`config.mk`:
```
export PLATFORM = asap7
export DESIGN_NAME = izh_param_loader
export DESIGN_NICKNAME = d
export VERILOG_FILES = /design/src/rtl/izh_param_loader.sv
export SDC_FILE = /design/constraint.sdc
export NUM_CORES = 1
export LEC_CHECK = 0
export BUFFER_PORTS_ARGS = -buffer_cell BUFx2_ASAP7_75t_R
export CORE_ASPECT_RATIO = 0.75
export CORE_MARGIN = 1.2
export CORE_UTILIZATION = 45
export CORNER = BC
export CTS_BUF_LIST = BUFx8_ASAP7_75t_R
export DETAILED_ROUTE_END_ITERATION = 7
export GPL_TIMING_DRIVEN = 0
export PLACE_DENSITY_LB_ADDON = 0.15
export RECOVER_POWER = 50
export SYNTH_ARGS = -nofsm -noshare
export SYNTH_HDL_FRONTEND = slang
export SYNTH_SLANG_ARGS = --single-unit
```
`constraint.sdc`:
```
# times in ps, capacitances in fF
create_clock -name clk -period 250 [get_ports clk]
set_input_delay 50 -clock clk [delete_from_list [all_inputs] [get_ports clk]]
set_output_delay 50 -clock clk [all_outputs]
set_load 10 [all_outputs]
```
`src/rtl/izh_param_loader.sv`:
```
// Byte-serial, checksummed configuration front end for izh_neuron_lite.
// Parameter and stimulus frames are shadowed and committed atomically on a good checksum.
module izh_param_loader #(
  parameter int         TIMEOUT   = 255,
  parameter logic [7:0] HDR_PARAM = 8'hA5,
  parameter logic [7:0] HDR_STIM  = 8'h5A
) (
  input  logic       clk,
  input  logic       reset,
  input  logic [7:0] byte_in,
  input  logic       byte_valid,
  output logic [7:0] param_a,
  output logic [7:0] param_b,
  output logic [7:0] param_c,
  output logic [7:0] param_d,
  output logic       params_ready,
  output logic [7:0] stimulus_out,
  output logic       frame_ok,
  output logic       frame_err,
  output logic       busy
);

  localparam int CW = $clog2(TIMEOUT + 1);

  typedef enum logic [2:0] {
    IDLE, P_A, P_B, P_C, P_D, P_CHK, S_VAL, S_CHK
  } state_t;

  // Handshake: byte_in is consumed on every rising clk edge where byte_valid is high;
  // there is no back-pressure, the loader accepts one byte per cycle in every state.

  state_t        state, state_nxt;
  logic [CW-1:0] tcnt;
  logic [7:0]    acc;
  logic [7:0]    sh_a, sh_b, sh_c, sh_d, sh_s;
  logic          timeout_hit;
  logic          chk_ok;

  // A byte on the cycle the counter would reach TIMEOUT wins over the abort.
  assign timeout_hit = (state != IDLE) && !byte_valid && (tcnt == CW'(TIMEOUT - 1));
  assign chk_ok      = ((acc ^ byte_in) == 8'h00);
  assign busy        = (state != IDLE);

  always_ff @(posedge clk or posedge reset) begin
    if (reset) state <= IDLE;
    else       state <= state_nxt;
  end

  always_comb begin
    state_nxt = state;
    if (timeout_hit) begin
      state_nxt = IDLE;
    end else if (byte_valid) begin
      unique case (state)
        IDLE: begin
          if (byte_in == HDR_PARAM)     state_nxt = P_A;
          else if (byte_in == HDR_STIM) state_nxt = S_VAL;
        end
        P_A:     state_nxt = P_B;
        P_B:     state_nxt = P_C;
        P_C:     state_nxt = P_D;
        P_D:     state_nxt = P_CHK;
        P_CHK:   state_nxt = IDLE;
        S_VAL:   state_nxt = S_CHK;
        S_CHK:   state_nxt = IDLE;
        default: state_nxt = IDLE;
      endcase
    end
  end

  always_ff @(posedge clk or posedge reset) begin
    if (reset) begin
      tcnt         <= '0;
      acc          <= 8'h00;
      sh_a         <= 8'h00;
      sh_b         <= 8'h00;
      sh_c         <= 8'h00;
      sh_d         <= 8'h00;
      sh_s         <= 8'h00;
      param_a      <= 8'h00;
      param_b      <= 8'h00;
      param_c      <= 8'h00;
      param_d      <= 8'h00;
      params_ready <= 1'b0;
      stimulus_out <= 8'h00;
      frame_ok     <= 1'b0;
      frame_err    <= 1'b0;
    end else begin
      frame_ok  <= 1'b0;
      frame_err <= 1'b0;
      if (timeout_hit) begin
        frame_err <= 1'b1;
        tcnt      <= '0;
        acc       <= 8'h00;
        sh_a      <= 8'h00;
        sh_b      <= 8'h00;
        sh_c      <= 8'h00;
        sh_d      <= 8'h00;
        sh_s      <= 8'h00;
      end else if (state == IDLE) begin
        tcnt <= '0;
        if (byte_valid) acc <= byte_in;
      end else if (byte_valid) begin
        tcnt <= '0;
        acc  <= acc ^ byte_in;
        unique case (state)
          P_A:   sh_a <= byte_in;
          P_B:   sh_b <= byte_in;
          P_C:   sh_c <= byte_in;
          P_D:   sh_d <= byte_in;
          S_VAL: sh_s <= byte_in;
          P_CHK: begin
            if (chk_ok) begin
              param_a      <= sh_a;
              param_b      <= sh_b;
              param_c      <= sh_c;
              param_d      <= sh_d;
              params_ready <= 1'b1;
              frame_ok     <= 1'b1;
            end else begin
              frame_err <= 1'b1;
            end
          end
          S_CHK: begin
            if (chk_ok) begin
              stimulus_out <= sh_s;
              frame_ok     <= 1'b1;
            end else begin
              frame_err <= 1'b1;
            end
          end
          default: ;
        endcase
      end else begin
        tcnt <= tcnt + CW'(1);
      end
    end
  end

endmodule
```
==> results.md, run 1 <==
- Worst Setup EP: busy
- Top-count cell post-synth: DFFASRHQNx1
- Worst R2R Path Depth: 6
- Cts hold-fix bufs: 0
- Leakage: 46.67 nW
- Vias in the first global route: 4,286
- Largest net degree at the start of global routing: 38
- M4 wire len: 115 um
- Final period util: 0.9439
- RSZ-0062 raised after global routing: false
- Total GRT Usage: 0.07725
- Final setup TNS: 0 ps
- Area grow syn2layout: 17.33%
- Detailed Place HPWL: 961.9 um
- Clk sinks: 102
- Register area share after synthesis: 0.5344
- PostCTS Resize Cnt: 0
- Vias per inst: 6.680
- Initial Utilization: 0.4595
- CP required: 200 ps
- NumNets Final: 637
- Maximum vdd drop: 6.838 mV
- Placer Congestion: 0.5522
- DR WL M3: 664 um
- DR pass1 iterations: 3
- Power per cell area: 23,450 nW/um^2
- Layout Skew: 3.032 ps
- Core area: 157.5 sq um
- Antenna Cells: 0
- Dpl ws: 6.874 ps
- Critical path startpoint: state[2]
- Drc violations: 0
- Mean Syn Cell Area: 0.1553 sq um
- Commonest cells in the netlist: DFFASRHQNx1, INVx1, NAND2x1, OA211x2, AOI21x1
- R2R Path Start: tcnt[4]
- Tmin final: 236.0 ps
- Fin util: 0.5392
- Layout cell share with drive strength beyond 1: 0.3302
- Setup ws final: 14.03 ps
- Final Hold Fails: 0
- CP Launch Type: flip-flop
- Pins Over Slew Limit: 0
- CTS max path bufs: 2
- Final hold slack: 32.06 ps
- Critical path endpoint category: primary output
- Routed WL: 1397 um
- Num CTS Buffers: 9
- Hold Path Class: in2reg
- WL per Instance: 1.968 um
- Main synth FF type: DFFASRHQNx1
- RR Endpoint: state[2]
- Netlist cell types: 29
- # IOs: 55
- Worst-Margin Slew: 184.5 ps
- Filler cells: 801
- Root buf cell: BUFx8
- Yosys warns: 1
- Status: completed
- Die Y: 13.38 um
- Worst skew pair latency: 42 ps
- Max-cap violations: 0
- DR vias: 4,743
- Yosys top cell by area: DFFASRHQNx1
- Post-Syn Area: 72.36 sq um
- Port Buffers: 46
- CTS HTree Levels: 3
- Final setup fails: 0
- Slew headroom: 0.4233
- Iteration-0 DRC Markers: 173
- CP Data Arrival Time: 186 ps
- Achievable Freq: 4.238 GHz
- Main area contributors after synthesis: DFFASRHQNx1, OA211x2, AOI21x1
- First-pass GRT wire length: 2240 um
- Final antenna-violating net count: 0
- Async SR Flop Fraction: 1.000
- M2 WL: 576 um
- Total power: 0.001991 W
- Synthesized instance count: 466
- Die Outline Area: 228.1 sq um
- Reg2reg setup slack: 25 ps
- Seq cells post-synth: 102
- CTS tree: done
- Critical path class: reg2out
- Maximum fanout along the worst path: 10
- Die W: 17.04 um
- Total congestion overflow: 0
- Share of the synthesized area in the top cell type: 0.5344
- Postcts setup bufs: 0
- Clk slew on worst S/H paths: 15 ps
- Row cnt: 40
[cell families (layout without fill, tap and decap cells)]
group,count (synthesis),in the layout,synth area share
flops,102,102,0.5344
buf+inv,104,167,0.08402
other cells,1,102,0.0006045
compound gates,114,114,0.1826
simple gates,135,135,0.1755
xor+xnor,10,10,0.02297
[where the power goes]
group          internal [W]  switching (W)  leakage [nW]
logic              0.000334       0.000311          32.5
registers          0.000799       0.000152          12.5
clock network      0.000177       0.000218          1.70
total               0.00131       0.000681          46.7
[final cells by class]
class / count / area (sq um) / area share
clock buffers: 9 / 1.575 / 0.01855
inverters: 67 / 2.945 / 0.03469
clock inverters: 6 / 0.6853 / 0.008071
tie cells: 102 / 4.461 / 0.05255
multi-input cells: 259 / 27.57 / 0.3247
flip-flops and latches: 102 / 38.67 / 0.4554
well taps: 80 / 2.333 / 0.02748
repair buffers: 48 / 3.514 / 0.04139
plain buffers: 37 / 3.149 / 0.03709
[state kept, by name (all words and copies together), names as in the netlist, 3 cells and up]
register      cells
sh_a              8
param_a           8
acc               8
param_d           8
sh_c              8
sh_s              8
param_c           8
param_b           8
sh_d              8
state             3
tcnt              8
sh_b              8
stimulus_out      8
[through the flow]
| step | area [sq um] | cells |
|---|---|---|
| floorplan | 76.78 | 567 |
| global placement | 82.46 | 693 |
| detailed placement | 83.12 | 695 |
| CTS | 85.38 | 710 |
| global route | 84.90 | 710 |
| finish | 84.90 | 710 |
[layer usage]
| layer | track usage | vias up | share of wire |
|---|---|---|---|
| M1 | - | 1728 | - |
| M2 | 0.1907 | 2704 | 0.41 |
| M3 | 0.1434 | 268 | 0.48 |
| M4 | 0.02851 | 43 | 0.082 |
| M5 | 0.01980 | 0 | 0.029 |
| M6 | 0 | 0 | 0 |
| M7 | 0 | - | 0 |
[cells in the final DEF, fill, tap and decap left out]
| cell | n |
|---|---|
| INVx1 | 67 |
| BUFx3 | 8 |
| XNOR2x1 | 4 |
| OR4x1 | 7 |
| NAND2x1 | 49 |
| BUFx2 | 71 |
| AOI221x1 | 1 |
| BUFx6f | 3 |
| OR5x2 | 1 |
| NOR2x1 | 4 |
| AND2x4 | 9 |
| INVx2 | 2 |
| NAND2x2 | 1 |
| INVx3 | 2 |
| AND4x1 | 7 |
| AOI21x1 | 40 |
| AO221x1 | 1 |
| XOR2x2 | 6 |
| BUFx4f | 3 |
| OAI21x1 | 10 |
| TIEHIx1 | 102 |
| INVx4 | 1 |
| CKINVDCx6p67 | 1 |
| OR5x1 | 2 |
| OR3x1 | 6 |
| AO31x2 | 1 |
| OR2x2 | 4 |
| BUFx8 | 9 |
| AO32x1 | 1 |
| AO21x1 | 11 |
| AND2x2 | 37 |
| DFFASRHQNx1 | 102 |
| AND3x1 | 8 |
| OA211x2 | 49 |
[worst max-delay path: stages (launching register included)]
cell	delay [ps]
DFFASRHQNx1	39
BUFx2	23
AND3x1	20
BUFx2	23
INVx2	13
BUFx3	23
[worst min-delay path by stage]
stage	startpoint	end	slack, ps	cells past startpoint
final	byte_in[6]	acc[6]	32	3
after global routing	byte_in[6]	acc[6]	31	3
after global placement	params_ready	params_ready	37	1
after detailed placement	params_ready	params_ready	38	1
after CTS	reset	stimulus_out[4]	30	2
after floorplan	params_ready	params_ready	36	1
Note: power is estimated with default switching activity, not from simulation.
==> inputs of run 2 (changes only) <==
--- a/config.mk
+++ b/config.mk
@@ -6,14 +6,13 @@
 export NUM_CORES = 1
 export LEC_CHECK = 0
 export BUFFER_PORTS_ARGS = -buffer_cell BUFx2_ASAP7_75t_R
-export CORE_ASPECT_RATIO = 0.75
 export CORE_MARGIN = 1.2
 export CORE_UTILIZATION = 45
 export CORNER = BC
 export CTS_BUF_LIST = BUFx8_ASAP7_75t_R
 export DETAILED_ROUTE_END_ITERATION = 7
 export GPL_TIMING_DRIVEN = 0
-export PLACE_DENSITY_LB_ADDON = 0.15
+export PLACE_DENSITY = 0.65
 export RECOVER_POWER = 50
 export SYNTH_ARGS = -nofsm -noshare
 export SYNTH_HDL_FRONTEND = slang
==> run 2 against run 1 <==
  * Flip-flop and latch count stayed put
  * Hold slack lost 1.4 ps
  * Final cell count is 1.7% higher
  * Largest power group unchanged
  * Critical path depth unchanged
  * Clock-buffer cell count up 1
  * Final area rose by 0.21%
  * Sequential power is essentially flat
  * Clock skew is 0.12 ps higher
==> results.md, run 2 (synthesis gave the netlist of run 1 again) <==
- Status: completed
- Clk sinks: 102 (unchanged)
- Critical path class: reg2out
- Final period util: 0.9484 (+0.004532)
- Combinational share of power: 0.323 (about the same)
- Worst Setup EP: busy
- DR pass1 iterations: 3 (unchanged)
- Worst skew pair latency: 43 ps (about the same)
- Iteration-0 DRC Markers: 196 (+13%)
- Maximum vdd drop: 6.159 mV (-9.9%)
- Net Sw Frac: 0.3372 (-0.004932)
- CP required: 200 ps (about the same)
- Vias in the first global route: 4,342 (+1.3%)
- Fin area: 85.07 sq um (+0.21%)
- Worst-Margin Slew: 174.6 ps (-9.949 ps)
- Leakage: 46.71 nW (about the same)
- Antenna Cells: 0 (unchanged)
- Postcts setup bufs: 0 (unchanged)
- Critical path endpoint category: primary output
- RSZ-0062 raised after global routing: false
- Slew headroom: 0.4544 (+0.03109)
- Area grow syn2layout: 17.57%
- Die Outline Area: 227.4 sq um (-0.29%)
- Layout cell share with drive strength beyond 1: 0.3286 (-0.001587)
- CP Data Arrival Time: 187 ps (about the same)
- Final setup fails: 0 (unchanged)
- Port Buffers: 46 (unchanged)
- Num CTS Buffers: 9 (unchanged)
- Drc violations: 0 (unchanged)
- Total GRT Usage: 0.07641 (-0.0008422)
- Post-DP Area: 83.47 sq um (+0.42%)
- Crit path buf inv count: 4 (unchanged)
- Critical path startpoint: state[2]
- WL per Instance: 1.899 um (-3.5%)
- Tmin final: 237.1 ps (+1.133 ps)
- Final antenna-violating net count: 0 (unchanged)
- Vias per inst: 6.457 (-3.3%)
- Most frequent cell on the critical path: BUFx2
- Layout Skew: 3.148 ps (+0.1155 ps)
- Die W: 15.08 um (-12%)
- Detailed Place HPWL: 953.6 um (-0.86%)
- Final Hold Fails: 0 (unchanged)
- Initial Utilization: 0.4611 (+0.001537)
- DR vias: 4,662 (-1.7%)
- Clk slew on worst S/H paths: 14 ps (about the same)
- CTS max path bufs: 2 (unchanged)
- Hold Path Class: in2reg
- CP delay by family, top: buffers and inverters
- Flop pwr share: 0.477 (about the same)
- CP Launch Type: flip-flop
- Maximum fanout along the worst path: 10 (unchanged)
- Worst R2R Path Depth: 6 (unchanged)
- Filler cells: 820 (+2.4%)
- Most frequent cells in the layout: DFFASRHQNx1, TIEHIx1, BUFx2
- CTS HTree Levels: 3 (unchanged)
- R2R Path Start: tcnt[4]
- Core area: 156.9 sq um (-0.33%)
- Largest net degree at the start of global routing: 43 (+13%)
- Clock power frac: 0.200 (+0.002)
- Achievable Freq: 4.218 GHz (-0.48%)
- NumNets Final: 637 (unchanged)
- First-pass GRT wire length: 2214 um (-1.2%)
- CP cell instances: BUFx2, AND3x1, BUFx2, INVx2, BUFx3
- Routed WL: 1371 um (-1.9%)
- Power per cell area: 23,460 nW/um^2 (about the same)
- Pins Over Slew Limit: 0 (unchanged)
- Levels on crit path: 5 (unchanged)
- Setup ws final: 12.90 ps (-1.133 ps)
- Max-cap violations: 0 (unchanged)
- RR Endpoint: state[2]
- NetSw: 0.0006730 W (-1.2%)
- Placer Congestion: 0.5242 (-5.1%)
- Dpl ws: 6.834 ps (-0.04051 ps)
- Row cnt: 46 (+15%)
- Die Y: 15.08 um (+13%)
- CTS tree: done
- Pint: 0.001323 W (+1.0%)
- Worst path max stage delay: 39 ps (about the same)
- # IOs: 55 (unchanged)
- Slowest-stage cell, CP: DFFASRHQNx1
- Reg2reg setup slack: 26 ps (about the same)
- Total congestion overflow: 0 (unchanged)
- Root buf cell: BUFx8
run 2: stage by stage:
step	std cells	hold WS, ps	setup TNS, ps	total power (W)	utilization
3_5_place_dp	707	37.55	0	0.001606	0.5319
2_1_floorplan	567	35.99	0	0.001533	-
3_3_place_gp	705	37.13	-4606	0.001604	0.5277
6_report	722	30.65	0	0.001996	0.5421
5_1_grt	722	30.61	0	0.002058	0.5421
4_1_cts	722	27.67	0	0.002004	0.5452
run 2: worst min-delay path: cells and delay by family:
| family | cells | cell delay, ps |
|---|---|---|
| AO/OA/AOI/OAI | 2 | 21 |
| buffers and inverters | 1 | 14 |
run 2: what timing repair did:
item,4_1_cts,5_1_grt
setup endpoints to repair,0,1
resized for setup,0,2
hold buffers,0,0
run 2: area by class of cell:
cell class,count,area [sq um],area share
clock buffers,10,1.750,0.02057
plain buffers,37,3.149,0.03702
flip-flops and latches,102,38.67,0.4545
multi-input cells,259,27.57,0.3241
clock inverters,5,0.3353,0.003942
repair buffers,48,3.514,0.04130
well taps,92,2.683,0.03153
tie cells,102,4.461,0.05244
inverters,67,2.945,0.03462
run 2: worst min path at each step:
| stage | from | endpoint | slack [ps] | depth (start not counted) |
|---|---|---|---|---|
| 2_1_floorplan | params_ready | params_ready | 36 | 1 |
| 3_3_place_gp | params_ready | params_ready | 37 | 1 |
| 3_5_place_dp | params_ready | params_ready | 38 | 1 |
| 4_1_cts | reset | sh_s[2] | 28 | 2 |
| 5_1_grt | byte_in[7] | acc[7] | 31 | 3 |
| 6_report | byte_in[7] | acc[7] | 31 | 3 |
run 2: power by group through the flow:
stage	logic, W	registers (W)	clock network (W)
finish	0.000644	0.000953	0.000399
global route	0.000671	0.000964	0.000423
CTS	0.000645	0.000953	0.000406
detailed placement	0.000640	0.000967	0
global placement	0.000630	0.000974	0
floorplan	0.000580	0.000953	0
run 2: layer usage:
layer  up-vias  global-route usage  routed length [um]
M4          42             0.02496                 110
M1        1730                   -                   -
M6           0                   0                   0
M5           0             0.02259                  38
M3         245              0.1490                 669
M7           -                   0                   0
M2        2645              0.1781                 551
